### src/rtl/key_event_arbiter.sv
// key_event_arbiter: latches one-cycle button edge pulses as pending events,
// grants them round-robin and presents one at a time over valid/ready.
// After each accepted event the arbiter rests for a holdoff window so that,
// with the consumer always ready, events complete GAP+3 cycles apart.
module key_event_arbiter #(
  parameter int N    = 4,
  parameter int IDW  = 2,
  parameter int GAP  = 16,
  parameter int GAPW = 8
) (
  input  logic           clock,
  input  logic           reset,
  input  logic [N-1:0]   edge_in,
  output logic           evt_valid,
  input  logic           evt_ready,
  output logic [IDW-1:0] evt_id,
  output logic [N-1:0]   dropped,
  input  logic           clear_dropped
);

  typedef enum logic [1:0] {
    IDLE,
    PRESENT,
    HOLDOFF
  } state_t;

  state_t         state;
  logic [N-1:0]   pending;
  logic [GAPW-1:0] gap_cnt;
  logic [IDW-1:0] last_grant;

  logic           grant_found;
  logic [IDW-1:0] grant_idx;
  logic [IDW:0]   cand;
  logic           grant_fire;
  logic [N-1:0]   grant_mask;
  logic [N-1:0]   new_drops;

  // Round-robin search: first pending bit from last_grant+1, wrapping back to last_grant.
  always_comb begin
    grant_found = 1'b0;
    grant_idx   = '0;
    cand        = '0;
    for (int k = 1; k <= N; k++) begin
      cand = {1'b0, last_grant} + (IDW+1)'(k);
      if (cand >= (IDW+1)'(N)) begin
        cand = cand - (IDW+1)'(N);
      end
      if (!grant_found && pending[cand[IDW-1:0]]) begin
        grant_found = 1'b1;
        grant_idx   = cand[IDW-1:0];
      end
    end
  end

  // A grant only happens from IDLE; its mask clears the pending bit and shields it from a drop.
  always_comb begin
    grant_fire = (state == IDLE) && grant_found;
    grant_mask = grant_fire ? (N'(1) << grant_idx) : '0;
    new_drops  = edge_in & pending & ~grant_mask;
  end

  // Pending bits and the sticky drop flags; a new drop wins over clear_dropped.
  always_ff @(posedge clock) begin
    if (reset) begin
      pending <= '0;
      dropped <= '0;
    end else begin
      pending <= (pending & ~grant_mask) | edge_in;
      dropped <= (clear_dropped ? '0 : dropped) | new_drops;
    end
  end

  // Grant/present/holdoff sequencer; holdoff counts GAP down to 0 so the window is GAP+1 cycles.
  always_ff @(posedge clock) begin
    if (reset) begin
      state      <= IDLE;
      evt_valid  <= 1'b0;
      evt_id     <= '0;
      gap_cnt    <= '0;
      last_grant <= IDW'(N-1);
    end else begin
      case (state)
        IDLE: begin
          if (grant_found) begin
            state      <= PRESENT;
            evt_valid  <= 1'b1;
            evt_id     <= grant_idx;
            last_grant <= grant_idx;
          end
        end
        PRESENT: begin
          if (evt_ready) begin
            evt_valid <= 1'b0;
            if (GAP > 0) begin
              state   <= HOLDOFF;
              gap_cnt <= GAPW'(GAP);
            end else begin
              state <= IDLE;
            end
          end
        end
        HOLDOFF: begin
          if (gap_cnt == '0) begin
            state <= IDLE;
          end else begin
            gap_cnt <= gap_cnt - GAPW'(1);
          end
        end
        default: begin
          state     <= IDLE;
          evt_valid <= 1'b0;
        end
      endcase
    end
  end

endmodule

### config.mk
export PLATFORM = ihp-sg13g2
export DESIGN_NAME = key_event_arbiter
export DESIGN_NICKNAME = d
export VERILOG_FILES = /design/src/rtl/key_event_arbiter.sv
export SDC_FILE = /design/constraint.sdc
export NUM_CORES = 1
export LEC_CHECK = 0
export ABC_AREA = 1
export BUFFER_PORTS_ARGS = -buffer_cell sg13g2_buf_4
export CORE_MARGIN = 20
export CORE_UTILIZATION = 55
export CTS_CLUSTER_SIZE = 5
export DETAILED_ROUTE_END_ITERATION = 8
export PLACE_DENSITY = 0.77
export SYNTH_ARGS = -nofsm -noshare
export SYNTH_HDL_FRONTEND = slang
export SYNTH_SLANG_ARGS = --single-unit
### constraint.sdc
create_clock -name clock -period 1.4 [get_ports clock]
set_input_delay 0.28 -clock clock [delete_from_list [all_inputs] [get_ports clock]]
set_output_delay 0.28 -clock clock [all_outputs]
set_load 0.005 [all_outputs]
### ihp-sg13g2_excerpts/config.mk
# From ihp-sg13g2/config.mk (excerpt)
# A value set with ?= is a default, which the design's own settings replace.
export DONT_USE_CELLS += \
sg13g2_lgcp_1 \
sg13g2_sighold \
sg13g2_slgcp_1 \
sg13g2_dfrbp_2
export IO_PLACER_V ?= Metal2
export IO_PLACER_H ?= Metal3
export CORE_MARGIN ?= 17.5
export PLACE_DENSITY ?= 0.65
export MIN_ROUTING_LAYER    ?= Metal2
export MAX_ROUTING_LAYER    ?= Metal5
### ihp-sg13g2_excerpts/tech.lef
# From ihp-sg13g2/lef/sg13g2_tech.lef (excerpt)
LAYER Metal1
  TYPE ROUTING ;
  DIRECTION HORIZONTAL ;
  PITCH 0.42 ;
  WIDTH 0.16 ;
END Metal1
LAYER Metal2
  TYPE ROUTING ;
  DIRECTION VERTICAL ;
  PITCH 0.48 ;
  WIDTH 0.20 ;
END Metal2
LAYER Metal3
  TYPE ROUTING ;
  DIRECTION HORIZONTAL ;
  PITCH 0.42 ;
  WIDTH 0.20 ;
END Metal3
LAYER Metal4
  TYPE ROUTING ;
  DIRECTION VERTICAL ;
  PITCH 0.48 ;
  WIDTH 0.20 ;
END Metal4
LAYER Metal5
  TYPE ROUTING ;
  DIRECTION HORIZONTAL ;
  PITCH 0.42 ;
  WIDTH 0.20 ;
END Metal5
# From ihp-sg13g2/lef/sg13g2_stdcell.lef (excerpt)
SITE CoreSite
  CLASS CORE ;
  SIZE 0.48 BY 3.78 ;
END CoreSite
### ihp-sg13g2_excerpts/setRC.tcl
# From ihp-sg13g2/setRC.tcl (excerpt)
# kohm/um and pF/um, for estimates until the routed wires are extracted.
set_layer_rc -layer Metal2 -resistance 2.53519E-03 -capacitance 1.69121E-04
set_layer_rc -layer Metal3 -resistance 1.54329E-03 -capacitance 1.82832E-04
set_layer_rc -layer Metal4 -resistance 6.31424E-04 -capacitance 1.66454E-04
set_layer_rc -layer Metal5 -resistance 6.84051E-04 -capacitance 8.57431E-05
set_wire_rc -signal -resistance 2.07259E-03 -capacitance 1.73072E-04
set_wire_rc -clock -resistance 2.48603E-03 -capacitance 1.44812E-04
### ihp-sg13g2_excerpts/cells.lib
/* Excerpt of the cell library that the flow read, with its values unchanged. Cells: for some kinds
   of gate, the type with the most instances after synthesis of run 1. It also covers part of the
   worst setup path after synthesis of run 1. Some of that path's arcs have their delay table, in
   full. Of an arc's conditions, only those that set its delay on the path are kept. Further tables
   are examples, with their first few index points only. Other cells, attributes and tables are
   omitted. */
/* ihp-sg13g2/lib/sg13g2_stdcell_typ_1p20V_25C.lib */
library (sg13g2_stdcell_typ_1p20V_25C) {
  delay_model : table_lookup;
  capacitive_load_unit (1,pf);
  leakage_power_unit : "1pW";
  time_unit : "1ns";
  voltage_unit : "1V";
  nom_temperature : 25;
  nom_voltage : 1.2;
  operating_conditions (sg13g2_stdcell_typ_1p20V_25C) {
    process : 1;
    temperature : 25;
    voltage : 1.2;
  }
  power_lut_template (POWER_7x7ds1) {
    variable_1 : input_transition_time;
    variable_2 : total_output_net_capacitance;
  }
  lu_table_template (TIMING_DELAY_7x7ds1) {
    variable_1 : input_net_transition;
    variable_2 : total_output_net_capacitance;
  }
  power_lut_template (passive_POWER_7x1ds1) {
    variable_1 : input_transition_time;
  }
  cell (sg13g2_a21oi_1) {
    area : 9.072;
    cell_leakage_power : 114.477;
    pin (Y) {
      direction : "output";
      function : "!((A1*A2)+B1)";
      max_capacitance : 0.3;
    }
    pin (A1) {
      direction : "input";
      capacitance : 0.00301392;
      rise_capacitance : 0.00298592;
      fall_capacitance : 0.00304192;
    }
    pin (A2) {
      direction : "input";
      capacitance : 0.00304949;
      rise_capacitance : 0.00309582;
      fall_capacitance : 0.00300316;
    }
    pin (B1) {
      direction : "input";
      capacitance : 0.00287829;
      rise_capacitance : 0.0029488;
      fall_capacitance : 0.00280779;
    }
  }
  cell (sg13g2_dfrbpq_1) {
    area : 48.9888;
    cell_leakage_power : 510.516;
    pin (Q) {
      direction : "output";
      function : "IQ";
      max_capacitance : 0.3;
      timing () {
        related_pin : "CLK";
        timing_sense : non_unate;
        timing_type : rising_edge;
        cell_fall (TIMING_DELAY_7x7ds1) {
          index_1 ("0.0186, 0.0966, 0.174, 0.3294, 0.6408, 1.263, 2.5074");
          index_2 ("0.001, 0.0234, 0.039, 0.0648, 0.108, 0.18, 0.3");
          values ( \
            "0.154285, 0.209118, 0.243731, 0.300859, 0.396453, 0.555453, 0.820278", \
            "0.191894, 0.246853, 0.281603, 0.338701, 0.434144, 0.593605, 0.857955", \
            "0.217177, 0.272107, 0.306819, 0.363899, 0.459339, 0.618299, 0.883161", \
            "0.253708, 0.308658, 0.343414, 0.400468, 0.495945, 0.654813, 0.919667", \
            "0.304544, 0.359502, 0.394272, 0.451322, 0.546755, 0.705678, 0.97054", \
            "0.373717, 0.428682, 0.463415, 0.520528, 0.615938, 0.774976, 1.03977", \
            "0.460282, 0.51517, 0.549932, 0.607023, 0.702482, 0.861511, 1.12629" \
          );
        }
      }
    }
    pin (CLK) {
      direction : "input";
      capacitance : 0.00276968;
      rise_capacitance : 0.00296935;
      fall_capacitance : 0.00253673;
      internal_power () {
        rise_power (passive_POWER_7x1ds1) {
          index_1 ("0.0186, 0.0966, 0.174");
          values ( \
            "0.0110468, 0.0106605, 0.0106869" \
          );
        }
      }
    }
    pin (D) {
      direction : "input";
      capacitance : 0.00141962;
      rise_capacitance : 0.00140953;
      fall_capacitance : 0.00142972;
    }
    pin (RESET_B) {
      direction : "input";
      capacitance : 0.00508666;
      rise_capacitance : 0.00509659;
      fall_capacitance : 0.00507838;
    }
    ff (IQ,IQN) {
      clear : "RESET_B'";
      clocked_on : "CLK";
      next_state : "D";
    }
  }
  cell (sg13g2_nand2_1) {
    area : 7.2576;
    cell_leakage_power : 81.2456;
    pin (Y) {
      direction : "output";
      function : "!(A*B)";
      max_capacitance : 0.3;
      internal_power () {
        related_pin : "B";
        rise_power (POWER_7x7ds1) {
          index_1 ("0.0186, 0.0966, 0.174");
          index_2 ("0.001, 0.0234");
          values ( \
            "0.00191815, 0.00206323", \
            "0.00176814, 0.00192937", \
            "0.00188254, 0.00186873" \
          );
        }
      }
    }
    pin (A) {
      direction : "input";
      capacitance : 0.00288593;
      rise_capacitance : 0.00292764;
      fall_capacitance : 0.00284422;
    }
    pin (B) {
      direction : "input";
      capacitance : 0.00297812;
      rise_capacitance : 0.00309603;
      fall_capacitance : 0.0028602;
    }
  }
  cell (sg13g2_nand2b_2) {
    area : 14.5152;
    pin (Y) {
      direction : "output";
      function : "!(!A_N*B)";
      max_capacitance : 0.6;
      timing () {
        related_pin : "B";
        timing_sense : negative_unate;
        timing_type : combinational;
        cell_fall (TIMING_DELAY_7x7ds1) {
          index_1 ("0.0186, 0.0966, 0.174, 0.3294, 0.6408, 1.263, 2.5074");
          index_2 ("0.001, 0.0468, 0.078, 0.1296, 0.216, 0.36, 0.6");
          values ( \
            "0.0274965, 0.129096, 0.195818, 0.305778, 0.489816, 0.795967, 1.30659", \
            "0.0485484, 0.170376, 0.237851, 0.348011, 0.532262, 0.838785, 1.34963", \
            "0.0602434, 0.206255, 0.277839, 0.389677, 0.573805, 0.880281, 1.39175", \
            "0.0761152, 0.262702, 0.346226, 0.467526, 0.655995, 0.963397, 1.47363", \
            "0.099079, 0.347005, 0.453088, 0.598841, 0.810331, 1.13004, 1.64208", \
            "0.131598, 0.468002, 0.607383, 0.796731, 1.05601, 1.42521, 1.97253", \
            "0.178514, 0.631787, 0.824381, 1.07649, 1.41881, 1.88333, 2.53376" \
          );
        }
      }
    }
    pin (A_N) {
      direction : "input";
      capacitance : 0.00219968;
      rise_capacitance : 0.00223209;
      fall_capacitance : 0.00216728;
    }
    pin (B) {
      direction : "input";
      capacitance : 0.00561566;
      rise_capacitance : 0.00570838;
      fall_capacitance : 0.00552294;
    }
  }
  cell (sg13g2_nor2_1) {
    area : 7.2576;
    cell_leakage_power : 82.9235;
    pin (Y) {
      direction : "output";
      function : "!(A+B)";
      max_capacitance : 0.3;
    }
    pin (A) {
      direction : "input";
      capacitance : 0.00304068;
      rise_capacitance : 0.00301218;
      fall_capacitance : 0.00306918;
    }
    pin (B) {
      direction : "input";
      capacitance : 0.00291906;
      rise_capacitance : 0.00299277;
      fall_capacitance : 0.00284534;
    }
  }
  cell (sg13g2_o21ai_1) {
    area : 9.072;
    pin (Y) {
      direction : "output";
      function : "!((A1+A2)*B1)";
      max_capacitance : 0.3;
      timing () {
        related_pin : "B1";
        timing_sense : negative_unate;
        timing_type : combinational;
        when : "(!A1 * A2)";
        cell_rise (TIMING_DELAY_7x7ds1) {
          index_1 ("0.0186, 0.0966, 0.174, 0.3294, 0.6408, 1.263, 2.5074");
          index_2 ("0.001, 0.0234, 0.039, 0.0648, 0.108, 0.18, 0.3");
          values ( \
            "0.0262113, 0.103863, 0.156151, 0.242507, 0.386914, 0.627693, 1.0289", \
            "0.049992, 0.147256, 0.200681, 0.287231, 0.43188, 0.672791, 1.0747", \
            "0.0625123, 0.18345, 0.241251, 0.329751, 0.474512, 0.715363, 1.11694", \
            "0.0802571, 0.241576, 0.311932, 0.411152, 0.56194, 0.803997, 1.20556", \
            "0.103777, 0.328262, 0.421662, 0.547293, 0.722422, 0.979961, 1.38616", \
            "0.13537, 0.446501, 0.576663, 0.744918, 0.972709, 1.28196, 1.72688", \
            "0.176977, 0.604649, 0.788552, 1.02673, 1.33513, 1.7471, 2.29607" \
          );
        }
      }
    }
    pin (A1) {
      direction : "input";
      capacitance : 0.00337155;
      rise_capacitance : 0.00346418;
      fall_capacitance : 0.00327892;
    }
    pin (A2) {
      direction : "input";
      capacitance : 0.0033406;
      rise_capacitance : 0.00352754;
      fall_capacitance : 0.00315366;
    }
    pin (B1) {
      direction : "input";
      capacitance : 0.00320963;
      rise_capacitance : 0.00329962;
      fall_capacitance : 0.00311964;
    }
  }
}
# Word-level counts from Yosys, hierarchy flattened
# Index checks and enable logic that the tools add are counted.
totals:
  output_inout_bits: 7
  register_bits: 23
  input_bits: 8
op_classes:
  n_lt_le_gt_ge: 8
  n_eq_ne: 6
  n_addsub: 9
  shift: 1
  bitwise: 7
  reduce_logical: 14
  n_mux: 32
ops:
  columns: ["operator", "n"]
  rows:
  - ["$mux 2", 11]
  - ["$mux 8", 2]
  - ["$pmux 8 s2", 1]
  - ["$and 4x4->4", 3]
  - ["$ge 3x3->1 const B", 4]
  - ["$lt 2x3->1 const B", 4]
  - ["$mux 1", 10]
  - ["$reduce_and 3->1", 3]
  - ["$bmux 1 s2", 4]
  - ["$logic_not 8->1", 1]
  - ["$mux 4", 2]
  - ["$ne 2x2->1 const B", 4]
  - ["$or 4x4->4", 2]
  - ["$sub 2x1->2 const B", 4]
  - ["$sub 8x1->8 const B", 1]
  - ["$add 2x2->3 const B", 2]
  - ["$pmux 2 s3", 1]
  - ["$logic_and 1x1->1", 4]
  - ["$not 4->4", 1]
  - ["$shl 1x2->4 const A", 1]
  - ["$add 2x1->3 const B", 1]
  - ["$add 2x3->3 const B", 1]
  - ["$logic_not 1->1", 3]
  - ["$pmux 1 s3", 1]
  - ["other kinds (6)", 6]

# Depth between registers and ports, before layout
# Gate-level depths: netlist of run 1.
logic_depth:
  ltp_word: 20
  ltp_mapped: 12
  depth_no_buf: 12

# Least setup slack after synthesis of run 1
# No wires, ideal clock.
synth_path:
  path_type: "reg-to-reg"
  start: "register gap_cnt[0]"
  end: "register gap_cnt[1]"
  t_arrival_ps: 985
  path_slack_ps: 290
  path_stages_with_launch: 12
  t_required_ps: 1275
  setup_time_ps: 125
  synth_period_minus_slack_ps: 1110
  path_cell_list: "dfrbpq_1 -> nor3_2 -> nand2b_2 -> nor2_2 -> nand2_2 -> nor2_2 -> nand2b_2 -> nand2_2 -> nand2_2 -> o21ai_1 -> nand2_1 -> a21oi_2"
synth_via:
  elab_chain_cells: 3
  elab_cells_between_ends: 6
  classes_between: "1 x add/sub; 1 x eq/ne; 2 x mux; 2 x reduce/logical"
synth_lines:
  columns: ["item", "line_no", "source"]
  rows:
  - ["start, declared", "29", "logic [GAPW-1:0] gap_cnt;"]
  - ["start signal, assigned", "97", "gap_cnt <= GAPW'(GAP);"]
  - ["start signal, assigned", "107", "gap_cnt <= gap_cnt - GAPW'(1);"]
  - ["$sub 8x1->8 or $logic_not 8->1 (tied branches)", "107, 104", null]
  - ["$mux 8 or $ne 2x2->1 (tied branches)", null, null]
  - ["$pmux 8 s2 or $reduce_and 3->1 (tied branches)", null, null]
# Several ways; a longest one is shown, not always the timed one. The select of a mux whose other input is x is not followed.
# A chain may end at the register's enable or synchronous reset.

# Worst setup path in the final report of run 1
layout_path:
  start: "register last_grant[0]"
  end: "register pending[3]"
layout_via:
  elab_chain_cells: 20
  elab_cells_between_ends: 44
  classes_between: "8 x add/sub; 4 x order compare; 1 x shift; 21 x mux; 3 x bitwise; 7 x reduce/logical"
layout_lines:
  columns: ["item", "line_no", "source"]
  rows:
  - ["start, declared", "30", "logic [IDW-1:0] last_grant;"]
  - ["start signal, assigned", "81", "last_grant <= IDW'(N-1);"]
  - ["start signal, assigned", "89", "last_grant <= grant_idx;"]
  - ["$add 2x1->3", "45", "cand = {1'b0, last_grant} + (IDW+1)'(k);"]
  - ["$ge 3x3->1 or $sub 2x1->2 (tied branches)", "46, 47", null]
  - ["$mux 2", "46", "if (cand >= (IDW+1)'(N)) begin"]
  - ["$bmux 1 s2", "49", "if (!grant_found && pending[cand[IDW-1:0]]) begin"]
  - ["$mux 1 (implied by the code)", "49", null]
  - ["$mux 1", "49", null]
  - ["$logic_not 1->1", "49", null]
  - ["$logic_and 1x1->1", "49", null]
  - ["(+4 left out)", null, null]
  - ["$logic_not 1->1", "49", null]
  - ["$logic_and 1x1->1", "49", null]
  - ["$mux 2 or $mux 1 (tied branches)", "49", null]
  - ["$shl 1x2->4 or $logic_and 1x1->1 (tied branches)", "59, 58", null]
  - ["$mux 4 *", "59", "grant_mask = grant_fire ? (N'(1) << grant_idx) : '0;"]
  - ["$not 4->4 *", "69", "pending <= (pending & ~grant_mask) | edge_in;"]
  - ["$and 4x4->4 *", "69", null]
  - ["$or 4x4->4 *", "69", null]
  - ["end signal, assigned", "69", null]
  - ["end, declared", "28", "logic [N-1:0] pending;"]
# Every way passes the cells marked *; elsewhere a longest branch is shown, timed or not. The select of a mux whose other input is x is not followed.

# The excerpt's cells in the synthesized netlist of run 1
synth_cell_usage:
  columns: ["cell", "n", "total_area_um2"]
  rows:
  - ["nand2_1", 39, 283.0]
  - ["dfrbpq_1", 23, 1126.7]
  - ["nor2_1", 20, 145.2]
  - ["a21oi_1", 18, 163.3]
  - ["o21ai_1", 13, 117.9]
  - ["nand2b_2", 2, 29.0]
  - ["other types (21)", 52, 506.2]
  - ["all cells", 167, 2371.4]

# Slew, load and delay along the worst setup path after synthesis of run 1
# No wires, ideal clock.
synth_path_start:
  path_type: "reg-to-reg"
  launch_clk_at_ns: 0.0000
synth_arcs:
  columns: ["cell", "arc", "edges", "input_slew_ns", "fanout", "output_load_pF", "cell_delay_ns"]
  rows:
  - ["dfrbpq_1", "CLK to Q", "rise to fall", 0.0000, 3, 0.0117, 0.1715]
  - ["nor3_2", "A to Y", "fall to rise", 0.0452, 4, 0.0149, 0.1407]
  - ["nand2b_2", "B to Y", "rise to fall", 0.1297, 2, 0.0082, 0.0743]
  - ["nor2_2", "B to Y", "fall to rise", 0.0557, 3, 0.0127, 0.0797]
  - ["nand2_2", "A to Y", "rise to fall", 0.0750, 2, 0.0083, 0.0612]
  - ["nor2_2", "B to Y", "fall to rise", 0.0467, 3, 0.0127, 0.0766]
  - ["nand2b_2", "B to Y", "rise to fall", 0.0738, 1, 0.0055, 0.0538]
  - ["nand2_2", "A to Y", "fall to rise", 0.0395, 3, 0.0117, 0.0424]
  - ["nand2_2", "A to Y", "rise to fall", 0.0419, 7, 0.0297, 0.1009]
  - ["o21ai_1", "B1 to Y", "fall to rise", 0.1000, 1, 0.0029, 0.0590]
  - ["nand2_1", "A to Y", "rise to fall", 0.0736, 1, 0.0059, 0.0695]
  - ["a21oi_2", "A1 to Y", "fall to rise", 0.0547, 1, 0.0014, 0.0553]
synth_path_end:
  t_arrival_ns: 0.9849
  t_required_ns: 1.2748
  path_slack_ns: 0.2900

==> results of run 1 <==
==> report_power, final <==
group | switching, mW | total, mW | internal [mW]
combinational | 0.452 | 0.739 | 0.287
clock | 0.141 | 0.214 | 0.0739
sequential | 0.0683 | 1.10 | 1.03
total | 0.661 | 2.05 | 1.39
==> stage by stage <==
step                hold slack (ns)  instances  setup slack, ns  power [mW]
detailed placement            0.280        204            0.113        1.81
CTS                           0.227        210           0.0882        2.01
global placement              0.272        204            0.139        1.77
floorplan                     0.262        189            0.290        1.62
finish                        0.231        215            0.113        2.05
global route                  0.217        215          -0.0131        2.17
==> registers in the layout (all words and copies together) (netlist names) <==
| signal | cells |
|---|---|
| dropped | 4 |
| state | 2 |
| pending | 4 |
| gap_cnt | 8 |
| evt_valid | 1 |
| evt_id | 2 |
| last_grant | 2 |
==> metal layers <==
metal | part of all wire [%] | global-route usage, % | vias to the layer above
Metal5 | 0 | 0 | -
Metal4 | 4.4 | 0.223 | 0
Metal3 | 44 | 8.69 | 46
Metal2 | 52 | 14.6 | 530
Metal1 | - | - | 631
==> cell type report <==
type / count / area, µm²
Timing Repair Buffer: 23 / 270
Fill cell: 209 / 1130
Clock inverter: 1 / 5.44
Tie cell: 23 / 167
Inverter: 16 / 94.3
Sequential cell: 23 / 1130
Clock buffer: 5 / 45.4
Multi-Input combinational cell: 124 / 1100
==> worst paths after layout <==
kind / end / depth (start not counted) / from
worst max register to register: pending[3]$_SDFF_PP0_ / 12 / last_grant[0]$_SDFFE_PP1P_
worst min-delay path: state[0]$_SDFFE_PP0P_ / 2 / reset
worst min register to register: gap_cnt[7]$_SDFFE_PP0P_ / 1 / gap_cnt[7]$_SDFFE_PP0P_
worst max-delay path: pending[3]$_SDFF_PP0_ / 12 / last_grant[0]$_SDFFE_PP1P_
==> critical path, stage by stage (launching register included) <==
cell and delay, ns:
dfrbpq_2 0.23, inv_1 0.07, nand2_1 0.04, nand2_1 0.08, nor2_2 0.12, buf_1 0.09, nand4_1 0.08, nand2_1 0.10
nor2b_1 0.07, nor2b_2 0.07, nand2_1 0.09, a21oi_1 0.10, nor2_1 0.04
==> kinds of logic after synthesis <==
group           after synthesis
other cells                   1
compound gates               35
xor+xnor                      2
simple gates                 87
buf+inv                      19
flops                        23
==> layout by cell type, fill, tap and decap left out <==
cell type  Yosys  final
nand3_1        6      6
nand2_2        5      5
xnor2_1        1      1
nand2b_2       2      2
dfrbpq_2       0      1
a21oi_2        3      3
nand3b_1       2      2
nand4_1        1      1
nor2_2         3      3
tiehi          1     23
dfrbpq_1      23     22
inv_1         14     15
inv_4          1      1
and3_1         1      1
and2_1         1      1
nor2_1        20     20
nor3_2         2      2
buf_1          2      8
nor2b_2        1      1
inv_2          1      1
nor2b_1        2      2
buf_4          0     14
nand2_1       39     39
buf_2          0      6
o21ai_1       13     13
a21o_1         1      1
nor3_1         2      2
a21oi_1       18     18
xor2_1         1      1
==> timing repair <==
| item | CTS | global route |
|---|---|---|
| setup endpoints to repair | 0 | 7 |
| setup buffers | 0 | 5 |
| gates resized for setup | 0 | 1 |
==> results by group, run 1 <==
Worst setup path
  – CP required: about 1.5 ns
  – R2R Setup Slk: 0.11 ns
  – Critical path startpoint category: flip-flop
  – Worst-path maximum fanout: 7
  – WS Path Type: flip-flop to flip-flop
  – Kind of end point of the critical path: flip-flop
  – Worst EP arrival: 1.38 ns

Yosys
  – Cells after synthesis: about 170
  – Multiplexer area fraction after synthesis: 0%
  – Top post-synthesis cells by area: dfrbpq_1 (48%), nand2_1 (12%), a21oi_1 (6.9%)
  – Most frequent cells after synthesis: nand2_1 (39), dfrbpq_1 (23), nor2_1 (20), a21oi_1 (18), inv_1 (14)
  – Post-synthesis simple-gate area fraction: 31.1%
  – Register area share after synthesis: 47.5%
  – Synth unique cells: 27
  – Top-count cell post-synth: nand2_1
  – Warnings from Yosys: 1
  – Post-synthesis compound-gate area fraction: 14.2%
  – Post-synth top flop: dfrbpq_1
  – Largest family of logic cells by synthesized area: simple AND/OR/NAND/NOR gates
  – Mean post-synth cell area: between 10 and 15 µm²
  – Mapped Area: 2370 µm²
  – Share of the synthesized area in the top cell type: 47.5%
  – #FFs+latches synth: 23
  – XOR/XNOR Fraction of Synth Area: 1.22%
  – Cell taking the most area after synthesis: dfrbpq_1

Cells and area
  – Final Cell Area: 2820 µm²
  – Final #Nets: 224
  – Synth-to-Final Area Change: 18.7%
  – Final Core Density: 71.3%
  – Share of cells above drive strength 1: 18.1%
  – Antenna fix cells: 0

Pwr
  – PwrDens: ~730 nW/µm²
  – Maximum VDD drop: 0.00610 V
  – LEAKAGE: approximately 80 nW

GRT
  – Total congestion overflow: 0
  – Pin count of the biggest net entering global routing: 9
  – Number of antenna violations at the first check in global routing: 0
  – First-pass GRT wire length: approximately 6.8 mm
  – Vias in the first global route: 1163
  – Total track usage: 5.67%

Timing
  – F_max: 777 MHz
  – Max-slew violation count: 0
  – Tightest Pin Transition: 0.158 ns
  – RSZ-0062 raised after global routing: yes
  – Setup TNS: 0 ns
  – Clk_skew: 0.00505 ns
  – Final min period: 1.29 ns
  – Period utilization: between 90% and 100%
  – Final hold violations: 0
  – Max-fanout violation count: 0
  – Slew margin rel.: a little over nine tenths
  – # setup viols final: 0

Placement
  – Port bufs: 14
  – Routability cong.: just over 0.5
  – Area after DPL: 2730 µm²
  – Hpwl dp: 3.41 mm

Run status
  – Status: completed

Clock tree
  – CTS tree: built
  – CTS Buf Count: 5
  – H-tree levels: 2
  – Root Buffer: buf_2
  – Clock Pin Slew Worst Setup and Hold Paths: roughly 0.070 ns
  – Longest Clk Path Bufs: 2
  – CTS sink cnt: 23
  – Worst skew pair latency: ~0.20 ns
  – Hold_buf cts: 0

Routing
  – WL/cell: 19.6 µm
  – DRT antenna net count: 0
  – DR WL Metal3: 1.85 mm
  – Detailed Routing Iterations Pass 1: 4
  – WL final: 4.21 mm
  – # DRC: 0
  – Routed wl Metal4: 185 µm
  – Vias per cell: about 5.6
  – Via count: about 1200
  – DRT iter0 DRCs: 68
  – Metal2 wire length: around 2.2 mm

Floorplanning
  – Tap Count: 0
  – Die span in y: 106 µm
  – Initial Utilization: 60.1%
  – Chip width: 106 µm
  – Die area: 11200 µm²
  – Core Rows: 16
  – I/O Pins: 15
  – Placeable Area: 3950 µm²

Worst hold path
  – Worst min path class: input port to flip-flop

Flow run
  – Max-cap violation count: 0
Power figures use the tool's default switching activity.
==> inputs of run 2 (changes only) <==
- GPL_TIMING_DRIVEN: unset -> 0
==> run 2 against run 1 <==
- final cell count rose by 0.47%
- critical path type unchanged
- largest cell class unchanged
- non-clock buffer count rose by 1
- sequential cell count did not move
- clock-buffer cell count did not move
- clock power fell by 2%
- design area rose by 1.6%
==> results by group, run 2 (synthesis gave the netlist of run 1 again) <==
Timing
  – Final hold violations: 0
  – Max-fanout violation count: 0
  – Setup TNS: 0 ns
  – F_max: about 770 MHz
  – # setup viols final: 0
  – Tightest Pin Transition: 0.185 ns
  – Slew margin rel.: 92.6%
  – Period utilization: 93.0%
  – Post-route setup slack: a little under 0.1 ns
  – Clk_skew: 0.0101 ns
  – Final min period: 1.30 ns
  – Min Hold Slack: 0.241 ns
  – Max-slew violation count: 0

GRT
  – Total track usage: 5.37%
  – Number of antenna violations at the first check in global routing: 0
  – Vias in the first global route: 1165
  – First-pass GRT wire length: 6.49 mm
  – Pin count of the biggest net entering global routing: 9
  – Total congestion overflow: 0

Clock tree
  – CTS tree: built
  – Root Buffer: buf_2
  – Clock Pin Slew Worst Setup and Hold Paths: 0.07 ns
  – CTS Buf Count: 5
  – H-tree levels: 2
  – Hold_buf cts: 0
  – CTS sink cnt: 23
  – Worst skew pair latency: around 0.2 ns
  – Longest Clk Path Bufs: 2

Floorplanning
  – Die area: 11200 µm²
  – Core Rows: 16
  – Placeable Area: 3950 µm²
  – Tap Count: 0
  – Die span in y: 106 µm
  – Initial Utilization: 60.1%
  – I/O Pins: 15
  – Chip width: between 100 and 150 µm

Cells and area
  – Top reg by flops: gap_cnt
  – Final #Nets: 225
  – Max reg flops: 8
  – Leading registers by flop count: gap_cnt: 8 flops, dropped: 4 flops, pending: 4 flops
  – Final Core Density: 72.5%
  – Share of cells above drive strength 1: 19.9%
  – Antenna fix cells: 0
  – Most common cell after layout, fill and taps aside: nand2_1
  – Layout fillers: approximately 210
  – Most frequent cells in the layout: nand2_1 (38), tiehi (23), dfrbpq_1 (22), nor2_1 (20), a21oi_1 (17)
  – Synth-to-Final Area Change: 20.7%
  – Final Cell Area: 2860 µm²

Routing
  – Metal2 wire length: 2.08 mm
  – WL/cell: 18.3 µm
  – DRT iter0 DRCs: 54
  – DR WL Metal3: 1.79 mm
  – Routed wl Metal4: between 70 and 80 µm
  – Via count: about 1100
  – WL final: 3.94 mm
  – Vias per cell: 5.23
  – # DRC: 0
  – Detailed Routing Iterations Pass 1: 4
  – DRT antenna net count: 0

Placement
  – Port bufs: 14
  – Hpwl dp: 3.17 mm
  – Routability cong.: 0.505
  – DP Worst Slack: -0.0568 ns
  – Area after DPL: 2760 µm²

Worst setup path
  – Crit-path cells: buf_8 -> buf_4 -> nand2_1 -> nand2_2 -> nor2_2 -> buf_1 -> nand4_1 -> nand2_1 -> nor2b_1 -> nor2b_2 -> nand2_1 -> nand3_1 -> a21oi_1
  – Kind of end point of the critical path: flip-flop
  – CP required: 1.48 ns
  – Worst-path maximum fanout: 8
  – Worst EP arrival: ~1.4 ns
  – Slowest-stage cell, CP: dfrbpq_2
  – Critical path startpoint category: flip-flop
  – WS Path Type: flip-flop to flip-flop
  – Most common cell on crit path: nand2_1
  – Buf+Inv Stages, Crit Path: 3
  – CP top delay family: simple AND/OR/NAND/NOR gates
  – Largest stage delay, worst path: 0.20 ns

Worst hold path
  – Worst min path class: input port to flip-flop

Pwr
  – LEAKAGE: ~80 nW
  – PwrDens: 724 nW/µm²
  – Maximum VDD drop: 0.00374 V

Run status
  – Status: completed

Flow run
  – Max-cap violation count: 0
[run 2: cell count changes in the layout (fill, tap and decap cells not counted), sizes merged]
cell	previous run	this run
buf	28	29
[run 2: metrics by stage]
stage	instances	power, mW
2_1_floorplan	189	1.62
3_3_place_gp	203	1.79
3_5_place_dp	206	1.83
4_1_cts	213	2.04
5_1_grt	216	2.20
6_report	216	2.07
[run 2: layer usage]
layer   GRT usage (%)  part of all wire (%)
Metal5              0                     0
Metal4              0                   1.9
Metal3           8.89                    45
Metal2           13.1                    53
[run 2: tightest hold or removal path: stages]
cell     delay, ns
buf_4         0.06
a21oi_1       0.04
nor2_1        0.03
[run 2: path summary, 6_finish.rpt]
kind                                            startpoint                       to  slack [ns]  cells after the start
worst max-delay path            last_grant[0]$_SDFFE_PP1P_    dropped[2]$_SDFF_PP0_         0.1                     13
worst min-delay path                            edge_in[2]    pending[2]$_SDFF_PP0_        0.24                      3
worst max register to register  last_grant[0]$_SDFFE_PP1P_    dropped[2]$_SDFF_PP0_         0.1                     13
worst min register to register     gap_cnt[7]$_SDFFE_PP0P_  gap_cnt[7]$_SDFFE_PP0P_        0.30                      1
[run 2: repair_timing]
action | 4_1_cts | 5_1_grt
setup endpoints to repair | 8 | 11
resized for setup | 1 | 5
pin swaps | 1 | 4
setup buffers | 1 | 3
[run 2: layout make-up]
| type | instances | area, µm² | share of cell area [%] |
|---|---|---|---|
| inverters | 16 | 94.3 | 3.30 |
| clock inverters | 1 | 5.44 | 0.190 |
| flip-flops and latches | 23 | 1130 | 39.4 |
| multi-input cells | 124 | 1120 | 39.2 |
| clock buffers | 5 | 45.4 | 1.59 |
| plain buffers | 3 | 38.1 | 1.33 |
| repair buffers | 21 | 261 | 9.13 |
| tie cells | 23 | 167 | 5.83 |
[run 2: where the power goes]
group,internal [mW],switching [mW],total [mW]
clock,0.0738,0.136,0.210
combinational,0.314,0.454,0.768
sequential,1.03,0.0642,1.10
total,1.42,0.654,2.07
